<file path="src/rtl/exec_pkg.sv">
// Shared encodings and types for the execution cluster: function codes, CDB unit codes,
// divider FSM states and the result tag carried alongside every in-flight operation.
package exec_pkg;

    localparam logic [3:0] FUNC_ADD = 4'b0000;
    localparam logic [3:0] FUNC_SUB = 4'b0001;
    localparam logic [3:0] FUNC_MUL = 4'b0010;
    localparam logic [3:0] FUNC_DIV = 4'b0011;

    localparam logic [1:0] UNIT_ADD = 2'b00;
    localparam logic [1:0] UNIT_MUL = 2'b01;
    localparam logic [1:0] UNIT_DIV = 2'b10;

    // Tag fields are sized for the widest supported ROB/register/RS index.
    localparam int TAG_FIELD_W = 8;

    typedef enum logic [1:0] {
        DIV_IDLE = 2'd0,
        DIV_BUSY = 2'd1,
        DIV_DONE = 2'd2
    } div_state_e;

    typedef struct packed {
        logic [TAG_FIELD_W-1:0] rob;
        logic [TAG_FIELD_W-1:0] rd;
        logic [TAG_FIELD_W-1:0] rs_idx;
        logic                   err;
    } res_tag_t;

    function automatic logic is_func_legal(input logic [3:0] func);
        return func[3:2] == 2'b00;
    endfunction

endpackage

</file>
<file path="src/rtl/exec_div_iter.sv">
// Restoring unsigned divider, one quotient bit per cycle; a zero divisor skips straight to DONE
// with an all-ones quotient and the dividend as remainder. Result is {remainder, quotient}.
module exec_div_iter
    import exec_pkg::*;
#(
    parameter int DATA_W = 8
) (
    input  logic                  clk,
    input  logic                  rst,
    input  logic                  clear_i,
    input  logic                  start_i,
    input  logic                  ack_i,
    input  logic [DATA_W-1:0]     dividend_i,
    input  logic [DATA_W-1:0]     divisor_i,
    output logic                  idle_o,
    output logic                  done_o,
    output logic                  dbz_o,
    output logic [2*DATA_W-1:0]   result_o
);

    localparam int CNT_W = $clog2(DATA_W + 1);

    div_state_e         state_q, state_d;
    logic [CNT_W-1:0]   cnt_q, cnt_d;
    logic [DATA_W-1:0]  quo_q, quo_d;
    logic [DATA_W-1:0]  rem_q, rem_d;
    logic [DATA_W-1:0]  dvs_q, dvs_d;
    logic               dbz_q, dbz_d;
    logic [DATA_W:0]    shifted;
    logic [DATA_W:0]    trial;

    // A borrow out of the trial subtraction shows up in bit DATA_W.
    assign shifted = {rem_q, quo_q[DATA_W-1]};
    assign trial   = shifted - {1'b0, dvs_q};

    always_comb begin
        state_d = state_q;
        cnt_d   = cnt_q;
        quo_d   = quo_q;
        rem_d   = rem_q;
        dvs_d   = dvs_q;
        dbz_d   = dbz_q;
        case (state_q)
            DIV_IDLE: begin
                if (start_i) begin
                    cnt_d = '0;
                    dvs_d = divisor_i;
                    if (divisor_i == '0) begin
                        quo_d   = '1;
                        rem_d   = dividend_i;
                        dbz_d   = 1'b1;
                        state_d = DIV_DONE;
                    end else begin
                        quo_d   = dividend_i;
                        rem_d   = '0;
                        dbz_d   = 1'b0;
                        state_d = DIV_BUSY;
                    end
                end
            end
            DIV_BUSY: begin
                if (trial[DATA_W]) begin
                    rem_d = shifted[DATA_W-1:0];
                    quo_d = {quo_q[DATA_W-2:0], 1'b0};
                end else begin
                    rem_d = trial[DATA_W-1:0];
                    quo_d = {quo_q[DATA_W-2:0], 1'b1};
                end
                cnt_d = cnt_q + 1'b1;
                if (cnt_q == CNT_W'(DATA_W - 1)) begin
                    state_d = DIV_DONE;
                end
            end
            DIV_DONE: begin
                if (ack_i) begin
                    state_d = DIV_IDLE;
                end
            end
            default: state_d = DIV_IDLE;
        endcase
        if (clear_i) begin
            state_d = DIV_IDLE;
        end
    end

    always_ff @(posedge clk) begin
        if (rst) begin
            state_q <= DIV_IDLE;
            cnt_q   <= '0;
            quo_q   <= '0;
            rem_q   <= '0;
            dvs_q   <= '0;
            dbz_q   <= 1'b0;
        end else begin
            state_q <= state_d;
            cnt_q   <= cnt_d;
            quo_q   <= quo_d;
            rem_q   <= rem_d;
            dvs_q   <= dvs_d;
            dbz_q   <= dbz_d;
        end
    end

    assign idle_o   = (state_q == DIV_IDLE);
    assign done_o   = (state_q == DIV_DONE);
    assign dbz_o    = dbz_q;
    assign result_o = {rem_q, quo_q};

endmodule

</file>
<file path="src/rtl/exec_unit_cdb.sv">
// Tomasulo execution cluster: add/sub pipe, mul pipe and iterative divider sharing one CDB.
// Define EXEC_FLUSH_EN to add the flush port that discards all in-flight work.
module exec_unit_cdb
    import exec_pkg::*;
#(
    parameter int DATA_W  = 8,
    parameter int ROB_W   = 3,
    parameter int REG_W   = 4,
    parameter int RS_W    = 3,
    parameter int ADD_LAT = 2,
    parameter int MUL_LAT = 3
) (
    input  logic                  clk,
    input  logic                  rst,
`ifdef EXEC_FLUSH_EN
    input  logic                  flush,
`endif
    input  logic                  in_valid,
    output logic                  in_ready,
    input  logic [3:0]            in_func,
    input  logic [DATA_W-1:0]     in_rs1,
    input  logic [DATA_W-1:0]     in_rs2,
    input  logic [ROB_W-1:0]      in_rob,
    input  logic [REG_W-1:0]      in_rd,
    input  logic [RS_W-1:0]       in_rs_idx,
    output logic                  cdb_valid,
    input  logic                  cdb_ready,
    output logic [2*DATA_W-1:0]   cdb_data,
    output logic [ROB_W-1:0]      cdb_rob,
    output logic [REG_W-1:0]      cdb_rd,
    output logic [RS_W-1:0]       cdb_rs_idx,
    output logic [1:0]            cdb_unit,
    output logic                  cdb_err,
    output logic                  busy
);

    localparam int RES_W = 2 * DATA_W;

    logic flush_w;
`ifdef EXEC_FLUSH_EN
    assign flush_w = flush;
`else
    assign flush_w = 1'b0;
`endif

    // Issue decode and single-cycle operand math; results ride down the pipes with their tag.
    logic              func_is_mul, func_is_div, func_is_add;
    logic [DATA_W:0]   sum_w;
    logic [DATA_W-1:0] diff_w;
    logic [RES_W-1:0]  add_res, mul_res;
    res_tag_t          new_tag;

    assign func_is_mul = (in_func == FUNC_MUL);
    assign func_is_div = (in_func == FUNC_DIV);
    assign func_is_add = !func_is_mul && !func_is_div;
    assign sum_w       = {1'b0, in_rs1} + {1'b0, in_rs2};
    assign diff_w      = in_rs1 - in_rs2;
    assign mul_res     = RES_W'(in_rs1) * RES_W'(in_rs2);

    always_comb begin
        add_res = '0;
        if (in_func == FUNC_ADD) begin
            add_res = {{(DATA_W-1){1'b0}}, sum_w};
        end else if (in_func == FUNC_SUB) begin
            add_res = {{DATA_W{diff_w[DATA_W-1]}}, diff_w};
        end
    end

    always_comb begin
        new_tag        = '0;
        new_tag.rob    = TAG_FIELD_W'(in_rob);
        new_tag.rd     = TAG_FIELD_W'(in_rd);
        new_tag.rs_idx = TAG_FIELD_W'(in_rs_idx);
        new_tag.err    = !is_func_legal(in_func);
    end

    logic acc_add, acc_mul, acc_div;
    logic add_adv, mul_adv;
    logic sel_add, sel_mul, sel_div;

    assign acc_add = in_valid && in_ready && func_is_add;
    assign acc_mul = in_valid && in_ready && func_is_mul;
    assign acc_div = in_valid && in_ready && func_is_div;

    logic             add_v_q    [ADD_LAT];
    logic [RES_W-1:0] add_data_q [ADD_LAT];
    res_tag_t         add_tag_q  [ADD_LAT];
    logic             mul_v_q    [MUL_LAT];
    logic [RES_W-1:0] mul_data_q [MUL_LAT];
    res_tag_t         mul_tag_q  [MUL_LAT];

    // A pipe moves as a whole; a stalled last stage freezes every stage behind it.
    genvar gi;
    generate
        for (gi = 0; gi < ADD_LAT; gi++) begin : g_add_stage
            if (gi == 0) begin : g_head
                always_ff @(posedge clk) begin
                    if (rst || flush_w) begin
                        add_v_q[gi] <= 1'b0;
                    end else if (add_adv) begin
                        add_v_q[gi]    <= acc_add;
                        add_data_q[gi] <= add_res;
                        add_tag_q[gi]  <= new_tag;
                    end
                end
            end else begin : g_body
                always_ff @(posedge clk) begin
                    if (rst || flush_w) begin
                        add_v_q[gi] <= 1'b0;
                    end else if (add_adv) begin
                        add_v_q[gi]    <= add_v_q[gi-1];
                        add_data_q[gi] <= add_data_q[gi-1];
                        add_tag_q[gi]  <= add_tag_q[gi-1];
                    end
                end
            end
        end

        for (gi = 0; gi < MUL_LAT; gi++) begin : g_mul_stage
            if (gi == 0) begin : g_head
                always_ff @(posedge clk) begin
                    if (rst || flush_w) begin
                        mul_v_q[gi] <= 1'b0;
                    end else if (mul_adv) begin
                        mul_v_q[gi]    <= acc_mul;
                        mul_data_q[gi] <= mul_res;
                        mul_tag_q[gi]  <= new_tag;
                    end
                end
            end else begin : g_body
                always_ff @(posedge clk) begin
                    if (rst || flush_w) begin
                        mul_v_q[gi] <= 1'b0;
                    end else if (mul_adv) begin
                        mul_v_q[gi]    <= mul_v_q[gi-1];
                        mul_data_q[gi] <= mul_data_q[gi-1];
                        mul_tag_q[gi]  <= mul_tag_q[gi-1];
                    end
                end
            end
        end
    endgenerate

    logic             div_idle, div_done, div_dbz;
    logic [RES_W-1:0] div_result;
    res_tag_t         div_tag_q;

    always_ff @(posedge clk) begin
        if (rst) begin
            div_tag_q <= '0;
        end else if (acc_div) begin
            div_tag_q <= new_tag;
        end
    end

    exec_div_iter #(
        .DATA_W (DATA_W)
    ) u_div (
        .clk        (clk),
        .rst        (rst),
        .clear_i    (flush_w),
        .start_i    (acc_div),
        .ack_i      (sel_div && cdb_ready),
        .dividend_i (in_rs1),
        .divisor_i  (in_rs2),
        .idle_o     (div_idle),
        .done_o     (div_done),
        .dbz_o      (div_dbz),
        .result_o   (div_result)
    );

    // Fixed-priority CDB arbitration: divider, then mul, then add/sub.
    assign sel_div = div_done;
    assign sel_mul = !div_done && mul_v_q[MUL_LAT-1];
    assign sel_add = !div_done && !mul_v_q[MUL_LAT-1] && add_v_q[ADD_LAT-1];

    assign add_adv = !add_v_q[ADD_LAT-1] || (sel_add && cdb_ready);
    assign mul_adv = !mul_v_q[MUL_LAT-1] || (sel_mul && cdb_ready);

    always_comb begin
        if (flush_w) begin
            in_ready = 1'b0;
        end else if (func_is_div) begin
            in_ready = div_idle;
        end else if (func_is_mul) begin
            in_ready = mul_adv;
        end else begin
            in_ready = add_adv;
        end
    end

    res_tag_t cdb_tag;
    logic     unused_tag_bits;

    always_comb begin
        cdb_tag  = '0;
        cdb_data = '0;
        cdb_unit = UNIT_ADD;
        cdb_err  = 1'b0;
        if (sel_div) begin
            cdb_tag  = div_tag_q;
            cdb_data = div_result;
            cdb_unit = UNIT_DIV;
            cdb_err  = div_dbz;
        end else if (sel_mul) begin
            cdb_tag  = mul_tag_q[MUL_LAT-1];
            cdb_data = mul_data_q[MUL_LAT-1];
            cdb_unit = UNIT_MUL;
            cdb_err  = mul_tag_q[MUL_LAT-1].err;
        end else if (sel_add) begin
            cdb_tag  = add_tag_q[ADD_LAT-1];
            cdb_data = add_data_q[ADD_LAT-1];
            cdb_unit = UNIT_ADD;
            cdb_err  = add_tag_q[ADD_LAT-1].err;
        end
    end

    assign cdb_valid       = sel_div || sel_mul || sel_add;
    assign cdb_rob         = cdb_tag.rob[ROB_W-1:0];
    assign cdb_rd          = cdb_tag.rd[REG_W-1:0];
    assign cdb_rs_idx      = cdb_tag.rs_idx[RS_W-1:0];
    assign unused_tag_bits = ^cdb_tag;

    always_comb begin
        busy = !div_idle;
        for (int i = 0; i < ADD_LAT; i++) begin
            busy = busy | add_v_q[i];
        end
        for (int i = 0; i < MUL_LAT; i++) begin
            busy = busy | mul_v_q[i];
        end
    end

endmodule

</file>
<file path="config.mk">
export PLATFORM = asap7
export DESIGN_NAME = exec_unit_cdb
export DESIGN_NICKNAME = d
export VERILOG_FILES = /design/src/rtl/exec_pkg.sv /design/src/rtl/exec_div_iter.sv /design/src/rtl/exec_unit_cdb.sv
export SDC_FILE = /design/constraint.sdc
export NUM_CORES = 1
export LEC_CHECK = 0
export BUFFER_PORTS_ARGS = -buffer_cell BUFx2_ASAP7_75t_R
export CAP_MARGIN = 20
export CORE_UTILIZATION = 50
export CORNER = TC
export DETAILED_ROUTE_END_ITERATION = 12
export GPL_ROUTABILITY_DRIVEN = 0
export PLACE_DENSITY = 0.7
export SYNTH_ARGS = -nofsm -noshare
export SYNTH_HDL_FRONTEND = slang
export SYNTH_SLANG_ARGS = --single-unit
</file>
<file path="constraint.sdc">
# times in ps, capacitances in fF
create_clock -name clk -period 645 [get_ports clk]
set_input_delay 32.25 -clock clk [delete_from_list [all_inputs] [get_ports clk]]
set_output_delay 32.25 -clock clk [all_outputs]
set_load 3 [all_outputs]
</file>
==> qor.yml, run 1 <==
fmax_mhz: 1689
h-tree-depth: 4
path_max_fanout: 17
rsz0062_at_grt: "no"
hold_viol: 0
grt_pass1_wl_mm: 4.443
grt-ovfl-total: 0
avgSynthCellArea_um2: 0.1312
top_usage_layer: "M2"
grt_max_degree: 78
cts.clk_slew.worst_paths_ps: 18
dp.cells: 1228
leakagePower_nw: 131.6
ir_drop_v: 0.002847
wl_per_cell_um: 2.128
yosysTopAreaCellShare: 0.3436
use_m3: 0.1989
synth_commonest_cells: "DFFHQNx1 (169), NAND2x1 (117), INVx1 (114), AOI21x1 (89), AND3x1 (84)"
synth_ff_type: "DFFHQNx1"
yosys.area.top_type: "DFFHQNx1"
die_height_um: 18.94
ys_ff_latch: 169
cts_tree: "built"
hold_buffers: 28
min_period_ps: 592.1
netlist_instances: 1093
n_fill_cell: 1410
reg2reg_depth: 20
synth_area_leaders: "DFFHQNx1 (34%), FAx1 (7.4%), AOI21x1 (7.2%)"
drive_above_1_share: 0.3545
r2r_end: "u_div.rem_q[3]"
die_w_um: 18.94
cts_root_buffer: "BUFx4"
finalSetupViolCount: 0
syn2layout_area_growth_pct: 10.02
hold_path_class: "in2reg"
dr.pass1.iters: 4
routed-via-count: 9581
layout.cells.non_filler: 1289
port_buffers: 65
hold_depth: 3
syn_nets: 1179
holdPathEnd: "add_data_q[0][8]"
clk_latency_ps: 86
start_util: 0.5070
dpl_cell_area_um2: 148.2
cts.path.max_buffers: 2
core_area_um2: 282.9
grt_pass1_vias: 8895
cts_sinks: 169
fin_crit_sh: 0.9180
hpwl_mm: 1.940
yosysUniqueCellTypes: 40
finClkSkew_ps: 6.954
cts_buffers: 17
start_kind: "register"
ff2ff_setup_slack_ps: 53
cts_resized: 0
yosys_warnings: 3
wl_m2_mm: 1.059
min-delay-start: "in_func[0]"
dieArea_um2: 358.6
ios: 66
cap_violations: 0
status: "finished, final reports clean"
track_usage: 0.09417
layout.nets: 1238
grtUsagem2: 0.2213
post-place-ws_ps: -0.6728
num_antenna_cells: 0
slew_headroom: 0.3161
crit_required_ps: 721
wirelength_mm: 2.743
ant_nets: 0
fin_area_um2: 157.8
drcViolationCount: 0
syn_area_um2: 143.4
power.density_nw_per_um2: 6869
timing.rr.start: "u_div.dvs_q[0]"
maxSlewViolCount: 0
setup-tns-final_ps: 0
synthArstFlopShare: 0
rows: 62
synth.most_common_cell: "DFFHQNx1"
worstSetupEndpointType: "register"
crit_type: "reg2reg"
grt_use_m4: 0.01548
wl_m4_um: 197
critPathArrivalTime_ps: 668
dr_wl_m3_mm: 1.433
worst_slack_ps: 52.90
cts_setup_buffers: 0
vias_per_cell: 7.433
worst_pin_slew_ps: 218.9
drt_iter0_drc: 325
ys_seq_area_frac: 0.3436
worst max-delay path: stages (launching register included):
cell	delay (ps)
DFFHQNx1	68
INVx1	12
AND2x2	24
FAx1	23
INVx1	21
FAx1	27
INVx1	21
FAx1	27
INVx1	21
FAx1	26
INVx1	21
FAx1	26
INVx1	20
FAx1	27
INVx1	21
FAx1	29
XOR2x2	58
NAND2x1	14
OA211x2	37
AO21x1	23
OA211x2	31
worst max path at each step:
stage | start | to | slack, ps | cells after the start
after floorplan | in_rs2[0] | mul_data_q[0][15] | 24 | 19
after global placement | in_rs2[3] | mul_data_q[0][15] | 13 | 15
after detailed placement | in_rs2[4] | mul_data_q[0][15] | -0.7 | 16
after CTS | u_div.dvs_q[0] | u_div.rem_q[3] | 51 | 20
after global routing | u_div.dvs_q[0] | u_div.rem_q[3] | 23 | 20
final | u_div.dvs_q[0] | u_div.rem_q[3] | 53 | 20
power by group:
group | switching, W | leakage (nW) | internal, W | total, W
Combinational | 0.000168 | 84.6 | 0.000187 | 0.000356
Clock | 0.000149 | 9.02 | 0.000158 | 0.000307
Sequential | 0.0000353 | 38.1 | 0.000386 | 0.000422
layout make-up:
class	instances	area, µm²	share of cell area
Clock buffer	19	4.243	0.02688
Clock inverter	13	3.251	0.02060
Tap cell	124	3.616	0.02291
Timing Repair Buffer	127	9.914	0.06282
Inverter	117	5.176	0.03280
Sequential cell	169	49.28	0.3123
Multi-Input combinational cell	720	82.33	0.5217
flip-flops by register name, summed over array words and instances (netlist names):
signal and count:
add_tag_q 22, u_div.state_q 2, u_div.quo_q 8, u_div.dvs_q 8, mul_v_q 3, add_data_q 20
add_v_q 2, u_div.cnt_q 4, u_div.rem_q 8, mul_data_q 48, u_div.dbz_o 1, mul_tag_q 33
div_tag_q 10
cell usage in the layout (no fill, tap or decap), types with 5 or more instances in the layout:
master	count
DFFHQNx1	169
NAND2x1	117
INVx1	113
BUFx2	94
AOI21x1	89
AND3x1	84
AND2x2	61
FAx1	52
OA21x2	50
OA211x2	46
AO21x1	45
XNOR2x2	35
BUFx3	31
NOR2x1	22
OA222x2	21
BUFx10	17
AO221x1	15
XOR2x2	13
MAJx2	13
OR3x1	10
AND4x1	7
OAI21x1	6
OR2x2	6
OR4x1	5
metrics by stage:
stage	hold slack, ps	total power (W)	utilization
after floorplan	42.67	0.0007437	-
after global placement	51.39	0.0007835	0.5238
after detailed placement	52.23	0.0007876	0.5238
after CTS	1.461	0.001089	0.5575
after global routing	1.933	0.001115	0.5578
final	4.708	0.001084	0.5578
cells by family (layout without fill, tap and decap cells):
family,Yosys count,in the layout,share of synthesized area
AOI/OAI and AO/OA,288,288,0.2355
xor gates and xnor gates,50,50,0.05611
adders and majority gates,65,65,0.08589
buffers and inverters,204,276,0.08254
DFF,169,169,0.3436
and+or+nand+nor,317,317,0.1964
layer usage:
metal / vias up / part of all wire
M1: 3685 / -
M2: 5412 / 0.39
M3: 439 / 0.52
M4: 45 / 0.072
M5: 0 / 0.019
M6: 0 / 0
M7: - / 0
Power figures use the tool's default switching activity.
==> run 2: changes to the inputs <==
Settings changed: SYNTH_HIERARCHICAL from default to 1, SYNTH_MINIMUM_KEEP_SIZE from default to 0.
==> qor.yml, run 2 <==
cts.path.max_buffers: 2
regMostFlops: "mul_data_q"
ys_seq_area_frac: 0.3300
start_kind: "input pin"
cap_violations: 0
grt_pass1_wl_mm: 4.837
fmax_mhz: 1701
synth.most_common_cell: "DFFHQNx1"
dr_wl_m3_mm: 1.462
cts_sinks: 169
avgSynthCellArea_um2: 0.1294
path_max_fanout: 9
ir_drop_v: 0.002182
cts_setup_buffers: 0
syn2layout_area_growth_pct: 9.362
ys_ff_latch: 169
yosys.area.top_type: "DFFHQNx1"
hold_depth: 4
fin_crit_sh: 0.9117
timing.rr.start: "u_div/state_q[0]"
hold_viol: 0
internal_power_w: 0.0007130
rsz0062_at_grt: "no"
dpl_cell_area_um2: 155.0
cts.clk_slew.worst_paths_ps: 18
cts_buffers: 17
cpMaxStageDelayCell: "FAx1"
netlist_instances: 1154
r2r_end: "mul_data_q[0][15]"
die_height_um: 19.28
dr.pass1.iters: 4
track_usage: 0.1012
grt-ovfl-total: 0
hold_buffers: 27
drcViolationCount: 0
syn_area_um2: 149.3
worst_slack_ps: 56.98
ant_nets: 0
fin_util: 0.5574
drt_iter0_drc: 273
critPathArrivalTime_ps: 664
crit_start: "in_rs2[4]"
rows: 63
crit_type: "in2reg"
layout_common_cells: "DFFHQNx1 (169), INVx1 (119), NAND2x1 (95)"
leakagePower_nw: 139.5
cp_common_cell: "FAx1"
crit_required_ps: 721
synth_area_leaders: "DFFHQNx1 (33%), AOI21x1 (7.1%), FAx1 (6.2%)"
switching_share: 0.3293
wl_m4_um: 267
cts_tree: "built"
largest_register_ffs: 48
post-place-ws_ps: -32.62
worstSetupEndpointType: "register"
port_buffers: 65
finClkSkew_ps: 6.643
ff2ff_setup_slack_ps: 214
final_common_cell: "DFFHQNx1"
ios: 66
dieArea_um2: 371.8
power_frac_comb: 0.341
grt_pass1_vias: 9240
synth_commonest_cells: "DFFHQNx1 (169), INVx1 (119), NAND2x1 (95), AOI21x1 (91), AND3x1 (81)"
layout.cells.non_filler: 1359
path_cells: "BUFx2 > NAND2x1 > FAx1 > FAx1 > INVx1 > FAx1 > INVx1 > FAx1 > AND2x2 > MAJx2 > OR2x2 > OA33x2 > OA211x2 > OR5x1 > AND3x2"
top_regs: "mul_data_q (48), mul_tag_q (33), add_tag_q (22)"
hpwl_mm: 2.170
critPathMaxStageDelay_ps: 113
holdPathEnd: "add_tag_q[0][0]"
wirelength_mm: 3.004
slew_headroom: 0.4077
min-delay-start: "in_func[2]"
num_antenna_cells: 0
grt_max_degree: 90
clkPwrFrac: 0.261
cts_resized: 0
cts_root_buffer: "BUFx4"
wl_per_cell_um: 2.210
layout.nets: 1299
yosysUniqueCellTypes: 43
vias_per_cell: 7.422
wl_m2_mm: 1.238
synthArstFlopShare: 0
drive_above_1_share: 0.3755
reg2reg_depth: 10
finalSetupViolCount: 0
fin_area_um2: 163.3
min_period_ps: 588.0
routed-via-count: 10090
yosysTopAreaCellShare: 0.3300
seqPwrFrac: 0.398
setup-tns-final_ps: 0
synth_ff_type: "DFFHQNx1"
maxSlewViolCount: 0
dp.cells: 1299
status: "finished, final reports clean"
start_util: 0.5097
h-tree-depth: 4
hold_path_class: "in2reg"
yosys_warnings: 35
die_w_um: 19.28
worst_pin_slew_ps: 189.5
p_switching_w: 0.0003501
core_area_um2: 293.0
power.density_nw_per_um2: 6510
clk_latency_ps: 87
==> run 2: cell types whose count changed in the layout (fill, tap and decap cells not counted), sizes merged, moves of 12 or more <==
cell   before  now
OR3        10   40
OA21       50   74
NAND2     117   95
AND2       61   79
OA222      21    0
AO21       46   34
INV       123  135
==> run 2: per-stage QoR <==
stage	hold slack, ps	power, W
global route	0.2006	0.001095
global placement	50.78	0.0007924
CTS	0.9393	0.001067
detailed placement	51.06	0.0007957
floorplan	26.96	0.0007495
finish	2.638	0.001063
==> run 2: cell families (layout without fill, tap and decap cells) <==
family	Yosys count	in the layout	synth area share
compound gates	304	304	0.2379
xor+xnor	61	61	0.06580
fa+ha+maj	66	66	0.08015
buf+inv	204	282	0.07732
flops	169	169	0.3300
other cells	1	2	0.0002929
simple gates	349	349	0.2085
==> run 2: worst max-delay path, delay by kind of cell <==
kind | cells | cell delay, ps
AO/OA/AOI/OAI | 2 | 81
AND/OR/NAND/NOR | 5 | 174
buffers and inverters | 3 | 68
adder cells (fa/ha/maj) | 5 | 305
==> run 2: worst max path at each step <==
stage,end,slack (ps),depth (start not counted)
after floorplan,mul_data_q[0][12],11,16
after global placement,mul_data_q[0][12],-26,15
after detailed placement,mul_data_q[0][12],-33,15
after CTS,mul_data_q[0][14],53,15
after global routing,mul_data_q[0][14],28,15
final,mul_data_q[0][14],57,15
==> run 2: layout make-up <==
class | count | area, µm²
clock buffer | 18 | 3.572
clock inverter | 14 | 2.726
fill | 1526 | 129.7
inverter | 126 | 5.715
multi-input combinational | 780 | 88.49
sequential | 169 | 49.28
tap | 126 | 3.674
tie | 2 | 0.08748
timing repair buffer | 124 | 9.783
==> run 2: power by group through the flow <==
stage / registers [W] / clock network, W / logic (W)
final: 0.000424 / 0.000277 / 0.000362
after global routing: 0.000426 / 0.000288 / 0.000381
after CTS: 0.000424 / 0.000279 / 0.000364
after detailed placement: 0.000435 / 0 / 0.000360
after global placement: 0.000435 / 0 / 0.000357
after floorplan: 0.000431 / 0 / 0.000319
==> run 2: routing by layer <==
metal	GRT usage	part of all wire	up-vias
M3	0.1998	0.49	487
M1	-	-	3909
M4	0.02288	0.089	36
M6	0	0	0
M5	0.01624	0.012	0
M7	0	0	-
M2	0.2539	0.41	5655
==> run 3: changes to the inputs <==
Settings changed: CELL_PAD_IN_SITES_DETAIL_PLACEMENT from default to 2, CELL_PAD_IN_SITES_GLOBAL_PLACEMENT from default to 2, CORE_UTILIZATION 50 to 41, PLACE_DENSITY 0.7 to default, PLACE_DENSITY_LB_ADDON from default to 0.1.
==> qor.yml, run 3 (synthesis gave the netlist of run 2 again) <==
critPathArrivalTime_ps: 683
grt_use_m4: 0.01990
rows: 70
hold_viol: 0
dpl_cell_area_um2: 156.0
worstSetupEndpointType: "register"
cts_setup_buffers: 0
n_fill_cell: 2301
top_regs: "mul_data_q (48), mul_tag_q (33), add_tag_q (22)"
grt_max_degree: 90
fin_crit_sh: 0.9398
num_antenna_cells: 0
crit_required_ps: 722
path_max_fanout: 10
ios: 66
cap_violations: 0
path_cells: "BUFx2 > NAND2x1 > FAx1 > FAx1 > INVx1 > FAx1 > INVx1 > FAx1 > AND2x2 > MAJx2 > OR2x2 > OA33x2 > OA211x2 > OR5x1 > AND3x2"
crit_type: "in2reg"
start_kind: "input pin"
vias_per_cell: 7.378
min_period_ps: 606.2
core_area_um2: 359.3
p_switching_w: 0.0003523
cts.clk_slew.worst_paths_ps: 18
switching_share: 0.3255
die_w_um: 21.09
drive_above_1_share: 0.3810
layout_common_cells: "DFFHQNx1 (169), INVx1 (119), BUFx2 (97)"
internal_power_w: 0.0007301
slew_headroom: 0.01567
grt_pass1_vias: 9842
fin_area_um2: 164.9
layout.nets: 1310
leakagePower_nw: 141.0
cts_tree: "built"
crit_family: "adder cells"
rsz0062_at_grt: "no"
port_buffers: 65
power_frac_comb: 0.344
track_usage: 0.09808
h-tree-depth: 4
cp_common_cell: "FAx1"
grtUsagem2: 0.2482
top_usage_layer: "M2"
wl_per_cell_um: 2.545
regArea_um2: 49.28
reg2reg_depth: 8
post-place-ws_ps: -51.74
drcViolationCount: 0
cts_sinks: 169
die_height_um: 21.09
hpwl_mm: 2.617
dieArea_um2: 444.6
fmax_mhz: 1650
maxSlewViolCount: 0
final_common_cell: "DFFHQNx1"
grt_pass1_wl_mm: 5.415
cts_buffers: 17
largest_register_ffs: 48
cp.depth: 15
routed-via-count: 10210
cts_root_buffer: "BUFx4"
ir_drop_v: 0.002312
finalSetupViolCount: 0
status: "finished, final reports clean"
grt-ovfl-total: 0
worst_slack_ps: 38.85
dr.pass1.iters: 4
hold_depth: 4
wirelength_mm: 3.522
critPathBufInv: 3
clkPwrFrac: 0.263
ant_nets: 0
critPathMaxStageDelay_ps: 117
seqPwrFrac: 0.393
start_util: 0.4157
regMostFlops: "mul_data_q"
cpMaxStageDelayCell: "FAx1"
cts.path.max_buffers: 2
power.density_nw_per_um2: 6566
use_m3: 0.1931
syn2layout_area_growth_pct: 10.40
finClkSkew_ps: 6.011
multi_input_area_um2: 88.49
worst_pin_slew_ps: 315.0
hold_path_class: "in2reg"
clk_latency_ps: 88
drt_iter0_drc: 237
==> run 3: repair_timing <==
item / CTS / global route
resized for setup: 0 / 0
setup endpoints to repair: 0 / 0
hold endpoints to repair: 42 / 4
hold buffers: 29 / 3
==> run 3: power by group through the flow <==
| stage | combinational (W) | clock (W) | sequential, W |
|---|---|---|---|
| finish | 0.000372 | 0.000285 | 0.000425 |
| global route | 0.000391 | 0.000298 | 0.000428 |
| CTS | 0.000375 | 0.000288 | 0.000426 |
| detailed placement | 0.000371 | 0 | 0.000437 |
| global placement | 0.000367 | 0 | 0.000437 |
| floorplan | 0.000319 | 0 | 0.000431 |
==> run 3: worst reg2reg max path, stage by stage (launching register included) <==
cell and delay (ps):
DFFHQNx1 57, INVx1 37, NOR2x1 22, INVx1 59, AO21x2 59, NAND2x1 30, BUFx10 37, NAND2x1 144
OA21x2 29
==> run 3: metal layers <==
layer / vias to the layer above / part of all wire / wire (µm)
M7: - / 0 / 0
M6: 0 / 0 / 0
M5: 0 / 0.012 / 44
M4: 52 / 0.048 / 168
M3: 292 / 0.48 / 1696
M2: 5934 / 0.46 / 1613
M1: 3933 / - / -
==> run 3: worst paths after layout <==
| kind | start | to | slack [ps] |
|---|---|---|---|
| worst max register to register | u_div/state_q[0] | mul_data_q[0][7] | 156 |
| worst max-delay path | in_rs2[3] | mul_data_q[0][14] | 39 |
| worst min register to register | add_data_q[0][6] | add_data_q[0][6] | 51 |
| worst min-delay path | in_rob[2] | add_tag_q[0][10] | 6 |
==> run 3: final cells by class <==
type | instances | share of cell area
Clock buffer | 19 | 0.02432
Clock inverter | 13 | 0.01530
Inverter | 126 | 0.03467
Multi-Input combinational cell | 780 | 0.5367
Sequential cell | 169 | 0.2989
Tap cell | 140 | 0.02476
Tie cell | 2 | 0.0005306
Timing Repair Buffer | 135 | 0.06482
==> run 3: through the flow <==
step             util  total power, W  hold WS (ps)  std cells  TNS, ps
6_report       0.4589        0.001083         6.200       1384        0
5_1_grt        0.4589        0.001118       0.07164       1384        0
4_1_cts        0.4583        0.001090        0.4705       1381        0
3_5_place_dp   0.4343       0.0008074         51.38       1320   -132.6
3_3_place_gp   0.4343       0.0008034         50.83       1320   -67.31
2_1_floorplan       -       0.0007495         26.96       1155        0
